[src/rtl/mdu_iter.sv]
// Iterative multiply/divide unit with HI/LO result registers (radix-2, one bit per cycle).
// Optional build macro MDU_EARLY_TERM_EN: multiply leaves RUN once the remaining multiplier bits are zero.
module mdu_iter #(
  parameter int WIDTH = 32
) (
  input  logic             clk,
  input  logic             reset,
  input  logic             start,
  input  logic [2:0]       op,
  input  logic [WIDTH-1:0] a,
  input  logic [WIDTH-1:0] b,
  output logic [WIDTH-1:0] out,
  output logic             busy,
  output logic             done
);

  localparam int CW = $clog2(WIDTH);
  localparam logic [CW-1:0] LAST = CW'(WIDTH - 1);

  typedef enum logic [1:0] {IDLE, RUN, FIX} state_t;

  state_t               state;
  logic [WIDTH-1:0]     hi, lo;
  logic [CW-1:0]        cnt;
  logic                 is_div, sgn_a, sgn_b, b_zero;
  logic [2*WIDTH-1:0]   acc;
  logic [2*WIDTH-1:0]   mc;
  logic [WIDTH-1:0]     mq;

  function automatic logic [WIDTH-1:0] cond_neg(input logic s, input logic [WIDTH-1:0] x);
    return s ? (~x + 1'b1) : x;
  endfunction

  function automatic logic [2*WIDTH-1:0] cond_neg2(input logic s, input logic [2*WIDTH-1:0] x);
    return s ? (~x + 1'b1) : x;
  endfunction

  logic signed [WIDTH-1:0] a_sg, b_sg;
  logic                    sa_in, sb_in;
  logic [WIDTH-1:0]        mag_a, mag_b;

  assign a_sg  = a;
  assign b_sg  = b;
  assign sa_in = (op[0] == 1'b0) && (a_sg < 0);
  assign sb_in = (op[0] == 1'b0) && (b_sg < 0);
  assign mag_a = cond_neg(sa_in, a);
  assign mag_b = cond_neg(sb_in, b);

  // One iteration step: shift-add for multiply, trial subtraction for divide.
  logic [2*WIDTH-1:0] mul_acc_nx;
  logic [WIDTH:0]     div_shift;
  logic [WIDTH+1:0]   div_diff;
  logic               div_ok;
  logic [WIDTH-1:0]   rem_nx;
  logic               last_run;

  assign mul_acc_nx = acc + (mq[0] ? mc : '0);
  assign div_shift  = {acc[WIDTH-1:0], mq[WIDTH-1]};
  assign div_diff   = {1'b0, div_shift} - {2'b00, mc[WIDTH-1:0]};
  assign div_ok     = ~div_diff[WIDTH+1];
  assign rem_nx     = div_ok ? div_diff[WIDTH-1:0] : div_shift[WIDTH-1:0];

`ifdef MDU_EARLY_TERM_EN
  assign last_run = (cnt == LAST) || (!is_div && (mq[WIDTH-1:1] == '0));
`else
  assign last_run = (cnt == LAST);
`endif

  assign out = (op == 3'b110) ? hi : lo;

  always_ff @(posedge clk or posedge reset) begin
    if (reset) begin
      state  <= IDLE;
      hi     <= '0;
      lo     <= '0;
      cnt    <= '0;
      is_div <= 1'b0;
      sgn_a  <= 1'b0;
      sgn_b  <= 1'b0;
      b_zero <= 1'b0;
      acc    <= '0;
      mc     <= '0;
      mq     <= '0;
      busy   <= 1'b0;
      done   <= 1'b0;
    end else begin
      done <= 1'b0;
      case (state)
        IDLE: begin
          if (start) begin
            if (op == 3'b100) begin
              hi <= a;
            end else if (op == 3'b101) begin
              lo <= a;
            end else if (op[2] == 1'b0) begin
              state  <= RUN;
              busy   <= 1'b1;
              cnt    <= '0;
              is_div <= op[1];
              sgn_a  <= sa_in;
              sgn_b  <= sb_in;
              b_zero <= (b == '0);
              acc    <= '0;
              // Multiply walks b's magnitude; divide shifts a's magnitude out as quotient bits enter.
              mc     <= {{WIDTH{1'b0}}, (op[1] ? mag_b : mag_a)};
              mq     <= op[1] ? mag_a : mag_b;
            end
          end
        end
        RUN: begin
          if (is_div) begin
            acc <= {{WIDTH{1'b0}}, rem_nx};
            mq  <= {mq[WIDTH-2:0], div_ok};
          end else begin
            acc <= mul_acc_nx;
            mc  <= mc << 1;
            mq  <= mq >> 1;
          end
          cnt <= cnt + 1'b1;
          if (last_run) state <= FIX;
        end
        FIX: begin
          if (is_div) begin
            // A zero divisor leaves the dividend magnitude in the remainder, so HI comes out as a.
            lo <= b_zero ? '1 : cond_neg(sgn_a ^ sgn_b, mq);
            hi <= cond_neg(sgn_a, acc[WIDTH-1:0]);
          end else begin
            {hi, lo} <= cond_neg2(sgn_a ^ sgn_b, acc);
          end
          state <= IDLE;
          busy  <= 1'b0;
          done  <= 1'b1;
        end
        default: state <= IDLE;
      endcase
    end
  end

endmodule

[config.mk]
export PLATFORM = ihp-sg13g2
export DESIGN_NAME = mdu_iter
export DESIGN_NICKNAME = d
export VERILOG_FILES = /design/src/rtl/mdu_iter.sv
export SDC_FILE = /design/constraint.sdc
export NUM_CORES = 1
export LEC_CHECK = 0
export BUFFER_PORTS_ARGS = -buffer_cell sg13g2_buf_2
export CAP_MARGIN = 20
export CORE_MARGIN = 22
export CORE_UTILIZATION = 50
export CTS_CLUSTER_DIAMETER = 120
export CTS_CLUSTER_SIZE = 6
export DETAILED_ROUTE_END_ITERATION = 8
export GPL_TIMING_DRIVEN = 0
export PLACE_DENSITY = 0.67
export SLEW_MARGIN = 10
export SYNTH_ARGS = -nofsm -noshare
export SYNTH_HDL_FRONTEND = slang
export SYNTH_SLANG_ARGS = --single-unit
[constraint.sdc]
create_clock -name clk -period 11.8 [get_ports clk]
set_clock_uncertainty 0.05 [all_clocks]
set_input_delay 3.54 -clock clk [delete_from_list [all_inputs] [get_ports clk]]
set_output_delay 3.54 -clock clk [all_outputs]
set_load 0.01 [all_outputs]
# Word-level counts from Yosys, hierarchy flattened
# Index checks and enable logic that the tools add are counted.
dict set report op_classes {
  magnitude_cmp 2
  n_eq_ne 14
  muxes 55
  bitwise 11
  n_reduce_logical 13
  addsub 8
}
# op count
set ops {}
lappend ops {{$mux 64} 12}
lappend ops {{$mux 32} 21}
lappend ops {{$pmux 64 s2} 2}
lappend ops {{$pmux 32 s2} 3}
lappend ops {{$add 32x1->32 const B} 4}
lappend ops {{$not 32->32} 4}
lappend ops {{$add 64x1->64 const B} 1}
lappend ops {{$add 64x64->64} 1}
lappend ops {{$lt 32x1->1 const B} 2}
lappend ops {{$not 64->64} 1}
lappend ops {{$sub 33x32->34} 1}
lappend ops {{$logic_not 32->1} 1}
lappend ops {{$mux 5} 4}
lappend ops {{$reduce_and 5->1} 4}
lappend ops {{$ne 2x2->1 const B} 8}
lappend ops {{$mux 2} 5}
lappend ops {{$pmux 5 s2} 1}
lappend ops {{$eq 3x3->1 const B} 3}
lappend ops {{$reduce_and 6->1} 1}
lappend ops {{$add 5x1->5 const B} 1}
lappend ops {{$eq 5x5->1 const B} 1}
lappend ops {{$mux 1} 5}
lappend ops {{$not 1->1} 5}
lappend ops {{$pmux 2 s2} 1}
lappend ops {{9 further kinds} 11}
dict set report word_totals {
  register_bits 237
  wordCells 116
}

# Logic depth before layout (Yosys ltp)
# Gate-level depths: netlist of the first run.
dict set report depth {
  ltp_word 9
  ltp_mapped 21
  mapped_depth_nobuf 14
}

# Worst setup path before layout of the first run
# Ideal clock, no wire load.
dict set report synth_path {
  kind {input-to-output}
  from {input op[0]}
  to {output out[10]}
  required_time_ns 8.210
  arrival_ns 4.289
  stages 6
  n_path_buf 3
  slack_ns 3.921
  cell_sequence {buf_1 nor2b_1 nand2_1 buf_1 buf_1 mux2_1}
}
dict set report synth_between {
  elab_chain_cells 2
}
# element line
set synth_rtl {}
lappend synth_rtl {{start, declared} 9} ;# input logic [2:0] op,
lappend synth_rtl {{$eq 3x3->1} 69} ;# assign out = (op == 3'b110) ? hi : lo;
lappend synth_rtl {{$mux 32} 69}
lappend synth_rtl {{end, declared} 12} ;# output logic [WIDTH-1:0] out,
# Every way passes these cells.

# Worst setup path after layout of the first run
dict set report layout_path {
  from {input op[0]}
  to {output out[18]}
}
# The elaborated chain is that of the path after synthesis.

==> flow_summary.toml, run 1 <==
[sta]
tightestPinTransition_ps = 537
setup_viol = 0
clock.fmax_mhz = 119
setup_ws_ps = 3420
final_max_slew_viol_count = 0
grt_setup_unrepaired = "false"
timing.slew.headroom_pct = 78.6
hold_viol = 0
period_share_pct = 71.0
min_period_ps = 8380
drv_fanout = 0
setup_tns_ps = 0

[hold_path]
hp-class = "register to register"
hold_path_end = "busy"
holdPathStages = 2
min_from = "busy"

[layout]
area_growth_pct = 11.7
diodes = 0
layout.nets = 4132
final_util_pct = 56.1
layout-drive-gt1-share_pct = 6.70

[job]
drv_cap = 0

[grt]
antenna_found_initial = 0
track_usage_pct = 16.4
grt_pass1_vias = 26624
grt_max_degree = 9
grt-ovfl-total = 0
grt_pass1_wl_mm = 215

[floorplan]
die_w_um = 343
fp-row-count = 79
tap_cells = 0
die_h_um = 343
core_area_um2 = 89300
fp.dieArea_um2 = 118000
initial_core_util_pct = 50.2
pin_count = 104

[place]
hpwl_mm = 125
portBuffers = 75
dp_worst_setup_slack_ps = 3450
place_congestion = 0.569

[route]
vias = 28915
final_antenna_net_count = 0
drt-pass1-iter-count = 5
drt_iter0_drc = 2755
viasPerCell = 7.12
drc = 0
wl_mm = 152
route.detailed.wl_per_inst_um = 37.5

[clocking]
cts_resized = 0
clock_sinks = 237
cts_made_buffers = 49
clk_latency_ps = 290
ctsHoldBuffers = 0
clkSlewWorstSetupHoldPaths_ps = 20
cts_setup_buffers = 0
clockBufferDepth = 3
cts_tree = "built"
cts_root_buf = "buf_16"
htreeDepth = 3

[yosys]
synth_seq_cells = 237
synth_fp_nets = 3684
synth_xor_area_share_pct = 12.2
synth.area.mux_share_pct = 3.85
synth-main-ff-cell = "dfrbpq_1"
yosys_warnings = 1
postSynthCellCount = 3614
netlist_area_um2 = 44800
ys_seq_area_share_pct = 25.9
syn_area_per_cell_um2 = 12.4
synth_compound_area_share_pct = 22.2
synth_comb_area_leader = "simple AND/OR/NAND/NOR gates"
synth_cell_type_count = 40
yosys.area_share.simple_pct = 24.6

[outcome]
status = "finished, final reports clean"

[setup_path]
critPathKind = "input port to output port"
endpoint_kind = "output port"
timing.rr.start = "mq[0]"
required_ps = 8210
critPathLaunchType = "input port"
crit-reg2reg-capture = "acc[9]"
crit_fanout = 8
rrSetupSlack_ps = 5730
arrival_ps = 4790
reg2reg_depth = 23

[power_and_ir_drop]
peakVddDrop_v = 0.00760
power.density_nw_per_um2 = 137
p_leak_nw = 2690
total_power_mw = 6.85
## logic make-up (layout without fill, tap and decap cells)
kind of cell,Yosys count,in the layout
AND/OR/NAND/NOR,1260,1260
AO/OA/AOI/OAI,993,993
buffers and inverters,653,1100
XOR/XNOR,377,377
flip-flops,237,237
multiplexers,94,94
## report_power, final
part / internal [mW] / total [mW] / switching (mW)
logic: 1.49 / 4.26 / 2.78
registers: 1.59 / 1.67 / 0.0753
clock network: 0.610 / 0.923 / 0.312
total: 3.69 / 6.85 / 3.16
## state kept, by name, indices dropped and copies added (netlist names)
name and cells:
acc 64, mc 64, hi 32, lo 32, mq 32, cnt 5
state 2, b_zero 1, busy 1, done 1, is_div 1, sgn_a 1
sgn_b 1
## cells in the final DEF (no fill, tap or decap), types with 86 or more instances in the layout
cell type | synthesis | final
nor2b_1 | 108 | 108
buf_2 | 57 | 132
a221oi_1 | 86 | 86
buf_1 | 394 | 716
a22oi_1 | 154 | 154
dfrbpq_1 | 237 | 237
o21ai_1 | 457 | 457
xor2_1 | 117 | 117
mux2_1 | 93 | 93
xnor2_1 | 260 | 260
inv_1 | 160 | 160
nand2_1 | 400 | 400
a21oi_1 | 248 | 248
nor2_1 | 248 | 248
nand3_1 | 131 | 131
## worst max path at each step
stage | from | to | cells after the start
after floorplan | op[0] | out[10] | 6
after global placement | reset | mc[63] | 2
after detailed placement | op[0] | out[8] | 8
after CTS | op[0] | out[8] | 8
after global routing | op[0] | out[30] | 8
final | op[0] | out[18] | 8
## Yosys cell counts, drive strengths merged (73+ instances only)
cell    number  share of area [%]
nand3      131                2.7
nor2b      110                2.2
a21oi      253                5.2
xnor2      260                8.4
a221oi      86                2.8
buf        490                9.2
o21ai      457                9.3
mux2        93                3.8
nand2      400                6.5
nor2       251                4.1
inv        163                2.0
a22oi      154                3.7
nor3        73                1.5
xor2       117                3.8
dfrbpq     237                 26
## layout make-up
cell class | instances | area [um^2]
Sequential cell | 237 | 11600
Timing Repair Buffer | 397 | 3020
Inverter | 163 | 900
Clock buffer | 50 | 2250
Multi-Input combinational cell | 2724 | 28200
Buffer | 490 | 4140
Fill cell | 5197 | 39200
## worst max-delay path, stage by stage
cell and delay (ps):
buf_1 210, nor2b_1 90, nand2_1 50, buf_1 160
buf_1 150, buf_1 260, mux2_1 230, buf_2 90
## layer usage
layer / up-vias / GRT usage (%) / routed length, um
Metal1: 13330 / - / -
Metal4: 94 / 2.44 / 18600
Metal2: 13554 / 36.9 / 62300
Metal5: - / 0.226 / 1200
Metal3: 1937 / 27.2 / 70400
## stage by stage
step / hold slack (ps) / instances / cell area [um^2]
finish: 231 / 4061 / 50100
global route: 238 / 4061 / 50100
CTS: 232 / 4061 / 50100
detailed placement: 225 / 4011 / 47800
global placement: 223 / 3689 / 45500
floorplan: 213 / 3614 / 44800
(Power assumes the default switching activity.)
==> run 2, diff against run 1 <==
--- a/config.mk
+++ b/config.mk
@@ -13,7 +13,7 @@
 export CTS_CLUSTER_SIZE = 6
 export DETAILED_ROUTE_END_ITERATION = 8
 export GPL_TIMING_DRIVEN = 0
-export PLACE_DENSITY = 0.67
+export PLACE_DENSITY = 0.7
 export SLEW_MARGIN = 10
 export SYNTH_ARGS = -nofsm -noshare
 export SYNTH_HDL_FRONTEND = slang
==> constraint.sdc (replaced) <==
create_clock -name clk -period 7.48 [get_ports clk]
set_clock_uncertainty 0.05 [all_clocks]
set_input_delay 2.244 -clock clk [delete_from_list [all_inputs] [get_ports clk]]
set_output_delay 2.244 -clock clk [all_outputs]
set_load 0.01 [all_outputs]
==> run 2 against run 1 <==
Against the previous run:
- setup slack lost 1900 ps
- clock-buffer cell count did not move
- via count rose by 0.31%
- sequential share of layout area is essentially flat
- largest cell class unchanged
- largest power group unchanged
==> flow_summary.toml, run 2 (synthesized netlist as in run 1, its figures left out) <==
[outcome]
status = "finished, final reports clean"

[setup_path]
cp_common_cell = "buf_1"
cp-startpoint = "mq[0]"
critPathKind = "register to register"
timing.rr.start = "mq[0]"
crit_slowest_cell = "buf_1"
required_ps = 7580
crit_path_max_incr_delay_ps = 420
critPathLaunchType = "register"
cpLargestDelayFamily = "buffers and inverters"
cp_num_buf_inv = 19
crit_fanout = 8
arrival_ps = 6100
worstPathCellList = "buf_2 -> buf_2 -> buf_1 -> buf_2 -> buf_1 -> buf_4 -> buf_1 -> buf_2 -> buf_1 -> buf_2 -> buf_1 -> buf_1 -> buf_1 -> buf_2 -> buf_1 -> buf_1 -> buf_1 -> buf_1 -> buf_1 -> a22oi_1 -> xnor2_1 -> o21ai_1 -> a22oi_1"
endpoint_kind = "register"

[route]
wl_mm = 151
drt_iter0_drc = 2760
vias = 29004
final_antenna_net_count = 0
viasPerCell = 7.14
route.detailed.wl_per_inst_um = 37.1
drt-pass1-iter-count = 5
drc = 0

[floorplan]
die_h_um = 343
die_w_um = 343
fp.dieArea_um2 = 118000
initial_core_util_pct = 50.2
fp-row-count = 79
tap_cells = 0
pin_count = 104
core_area_um2 = 89300

[clocking]
htreeDepth = 3
clkSlewWorstSetupHoldPaths_ps = 30
cts_tree = "built"
clock_sinks = 237
cts_made_buffers = 49
cts_root_buf = "buf_16"
cts_setup_buffers = 0
cts_resized = 0
clockBufferDepth = 3
ctsHoldBuffers = 0
clk_latency_ps = 290

[layout]
area_growth_pct = 11.8
diodes = 0
layout-drive-gt1-share_pct = 6.69
layout_commonest_cell = "buf_1"
final_cell_mix = "buf_1, o21ai_1, nand2_1, xnor2_1"
layout.nets = 4134
final_util_pct = 56.1
reg_top3 = "acc (64), mc (64)"

[sta]
grt_setup_unrepaired = "false"
tightestPinTransition_ps = 569
clock.fmax_mhz = 167
setup_viol = 0
hold_viol = 0
min_period_ps = 5990
timing.slew.headroom_pct = 77.3
hold_ws_ps = 228
drv_fanout = 0
period_share_pct = 80.1
final_max_slew_viol_count = 0

[job]
drv_cap = 0

[grt]
antenna_found_initial = 1
grt_pass1_wl_mm = 213
track_usage_pct = 16.3
grt-ovfl-total = 0
grt_pass1_vias = 26899
grt_max_degree = 11

[power_and_ir_drop]
p_leak_nw = 2690
power.density_nw_per_um2 = 216
peakVddDrop_v = 0.00588

[place]
place_congestion = 0.602
hpwl_mm = 124
portBuffers = 75

[hold_path]
hp-class = "register to register"
min_from = "busy"
## run 2: area by class of cell
cell class | instances | area [um^2]
Buffer | 490 | 4140
Sequential cell | 237 | 11600
Inverter | 163 | 900
Timing Repair Buffer | 399 | 3030
Fill cell | 5240 | 39200
Clock buffer | 50 | 2250
Multi-Input combinational cell | 2724 | 28200
## run 2: path summary, 6_finish.rpt
path	to	slack (ps)	depth (start not counted)
worst min-delay path	busy	230	2
min in group asynchronous	mc[20]	2800	4
worst max-delay path	acc[9]	1490	23
worst max register to register	acc[9]	1490	23
max in group asynchronous	hi[25]	3840	7
worst min register to register	busy	230	2
## run 2: routing by layer
| layer | global-route usage, % | routed length (um) | part of all wire (%) | vias to the layer above |
|---|---|---|---|---|
| Metal5 | 0.145 | 1200 | 0.79 | - |
| Metal4 | 3.06 | 20100 | 13 | 120 |
| Metal3 | 26.6 | 68500 | 45 | 2011 |
| Metal2 | 36.6 | 61000 | 40 | 13548 |
| Metal1 | - | - | - | 13325 |
## run 2: worst register-to-register path, stage by stage, from the launching register on
cell and delay [ps]:
dfrbpq_1 180, buf_2 200, buf_2 170, buf_1 270, buf_2 220, buf_1 310
buf_4 220, buf_1 300, buf_2 220, buf_1 260, buf_2 210, buf_1 250
buf_1 220, buf_1 290, buf_2 210, buf_1 350, buf_1 310, buf_1 330
buf_1 330, buf_1 420, a22oi_1 160, xnor2_1 160, o21ai_1 130, a22oi_1 90
## run 2: report_power, final
part | switching [mW] | total (mW) | internal [mW]
logic | 4.37 | 6.72 | 2.35
registers | 0.121 | 2.63 | 2.51
clock network | 0.483 | 1.45 | 0.961
## run 2: stage by stage
step | total power [mW] | cells | setup TNS, ps | cell area (um^2) | setup WS [ps]
3_5_place_dp | 9.07 | 4012 | 0 | 47800 | 1580
3_3_place_gp | 8.65 | 3689 | -264940 | 45500 | -1310
4_1_cts | 10.5 | 4062 | 0 | 50100 | 1560
5_1_grt | 11.3 | 4063 | 0 | 50100 | 1250
2_1_floorplan | 6.86 | 3614 | 0 | 44800 | 970
6_report | 10.8 | 4063 | 0 | 50100 | 1490
==> run 3, diff against run 2 <==
==> constraint.sdc (replaced) <==
create_clock -name clk -period 5.2 [get_ports clk]
set_clock_uncertainty 0.05 [all_clocks]
set_input_delay 1.56 -clock clk [delete_from_list [all_inputs] [get_ports clk]]
set_output_delay 1.56 -clock clk [all_outputs]
set_load 0.01 [all_outputs]
==> run 3 against run 2 <==
Against the previous run:
- cell area barely moved
- final cell count unchanged
- clock-buffer cell count decreased by 1
- sequential cell count unchanged
- first-iteration DRC count grew 1.1%
- non-clock buffer count decreased by 1
- die area stayed put
- core utilization hardly changed
- clock power up 42%
- via count is 1.2% lower
- largest power group unchanged
==> flow_summary.toml, run 3 (synthesized netlist as in run 1, its figures left out) <==
[clocking]
clk_latency_ps = 280
cts_root_buf = "buf_16"
clockBufferDepth = 3
cts_setup_buffers = 0
clkSlewWorstSetupHoldPaths_ps = 20
cts_made_buffers = 49
cts_tree = "built"
htreeDepth = 3
clock_sinks = 237

[grt]
grt_pass1_vias = 26748
grt_pass1_wl_mm = 214
track_usage_pct = 16.3
grt_max_degree = 9
grt-ovfl-total = 0
antenna_found_initial = 1

[sta]
period_share_pct = 96.1
tightestPinTransition_ps = 634
setup_viol = 0
hold_viol = 0
hold_ws_ps = 230
min_period_ps = 5000
final_max_slew_viol_count = 0
clock.fmax_mhz = 200
timing.slew.headroom_pct = 74.7
grt_setup_unrepaired = "false"
drv_fanout = 0

[setup_path]
timing.rr.start = "mq[0]"
cp-startpoint = "mq[0]"
critPathKind = "register to register"
required_ps = 5290
critPathLaunchType = "register"
arrival_ps = 5090
endpoint_kind = "register"
crit-reg2reg-capture = "acc[6]"
rrSetupSlack_ps = 200
crit_fanout = 8
reg2reg_depth = 24

[route]
viasPerCell = 7.06
drt-pass1-iter-count = 5
wl_mm = 151
drc = 0
vias = 28667
drt_iter0_drc = 2791
route.detailed.wl_per_inst_um = 37.2
final_antenna_net_count = 0

[layout]
reg_top3 = "acc (64), mc (64)"
area_growth_pct = 11.8
final_cell_mix = "buf_1, o21ai_1, nand2_1, xnor2_1"
fin_cells = 4063
layout.nets = 4133
layout_commonest_cell = "buf_1"
fillers = 5240
layout-drive-gt1-share_pct = 7.04
diodes = 0

[floorplan]
core_area_um2 = 89300
fp-row-count = 79
fp.dieArea_um2 = 118000
tap_cells = 0
die_h_um = 343
pin_count = 104
initial_core_util_pct = 50.2
die_w_um = 343

[power_and_ir_drop]
total_power_mw = 15.5
peakVddDrop_v = 0.0102
power.density_nw_per_um2 = 310
p_leak_nw = 2680

[place]
place_congestion = 0.597
portBuffers = 75
hpwl_mm = 124
dp.cells = 4012

[outcome]
status = "finished, final reports clean"

[job]
drv_cap = 0

[hold_path]
hold_path_end = "lo[9]"
holdPathStages = 2
hp-class = "register to register"
min_from = "lo[9]"
-- run 3: cell count changes in the layout (fill, tap and decap cells not counted) --
| cell | previous run | this run |
|---|---|---|
| buf_1 | 718 | 704 |
| buf_2 | 132 | 144 |
| inv_2 | 1 | 3 |
| buf_4 | 25 | 26 |
| buf_8 | 12 | 11 |
-- run 3: per-stage QoR --
stage / util, % / setup TNS (ps) / setup WS [ps] / cell area, um^2
after floorplan: - / 0 / 1280 / 44800
after global placement: 51.0 / 0 / 74.8 / 45500
after detailed placement: 53.6 / -20820 / -782 / 47800
after CTS: 56.1 / 0 / 11.6 / 50100
after global routing: 56.1 / 0 / 57.0 / 50100
final: 56.1 / 0 / 204 / 50100
-- run 3: layout make-up --
cell class	count	area, um^2	area share (%)
Clock buffer	49	2220	4.44
Multi-Input combinational cell	2724	28200	56.2
Clock inverter	2	12.7	0.0253
Sequential cell	237	11600	23.2
Inverter	163	902	1.80
Timing Repair Buffer	398	3050	6.09
Buffer	490	4140	8.26
-- run 3: timing repair --
item | in CTS | in global routing
gates cloned | 0 | 0
hold buffers | 0 | 0
setup endpoints to repair | 43 | 35
gates resized for setup | 11 | 3
-- run 3: routing by layer --
metal   global-route usage (%)  up-vias  wire (um)  share of wire [%]
Metal1                       -    13309          -                  -
Metal2                    36.3    13259      60800                 40
Metal3                    26.6     1994      68600                 45
Metal4                    3.41      105      20700                 14
Metal5                   0.290        -       1210               0.80
-- run 3: worst max-delay path: stages, from the launching register on --
cell and delay (ps):
dfrbpq_1 170, buf_2 190, buf_2 170, buf_2 180
buf_2 190, buf_2 220, buf_4 180, buf_1 280
buf_2 210, buf_1 270, buf_2 210, buf_2 200
buf_1 200, buf_2 220, buf_2 180, buf_2 260
buf_2 230, buf_2 220, buf_1 240, buf_2 240
nand2_1 100, xnor2_1 110, xnor2_1 100, a22oi_1 100
o21ai_1 110
-- run 3: power breakdown --
| part | total (mW) | internal, mW | switching (mW) |
|---|---|---|---|
| combinational | 9.67 | 3.39 | 6.28 |
| clock | 2.06 | 1.37 | 0.690 |
| sequential | 3.78 | 3.61 | 0.172 |
| total | 15.5 | 8.37 | 7.14 |
-- run 3: worst max-delay path by stage --
stage | endpoint | slack [ps] | cells past startpoint
4_1_cts | acc[6] | 10 | 24
6_report | acc[6] | 200 | 24
3_5_place_dp | acc[9] | -780 | 23
3_3_place_gp | mc[62] | 70 | 2
2_1_floorplan | out[10] | 1280 | 6
5_1_grt | acc[6] | 60 | 24
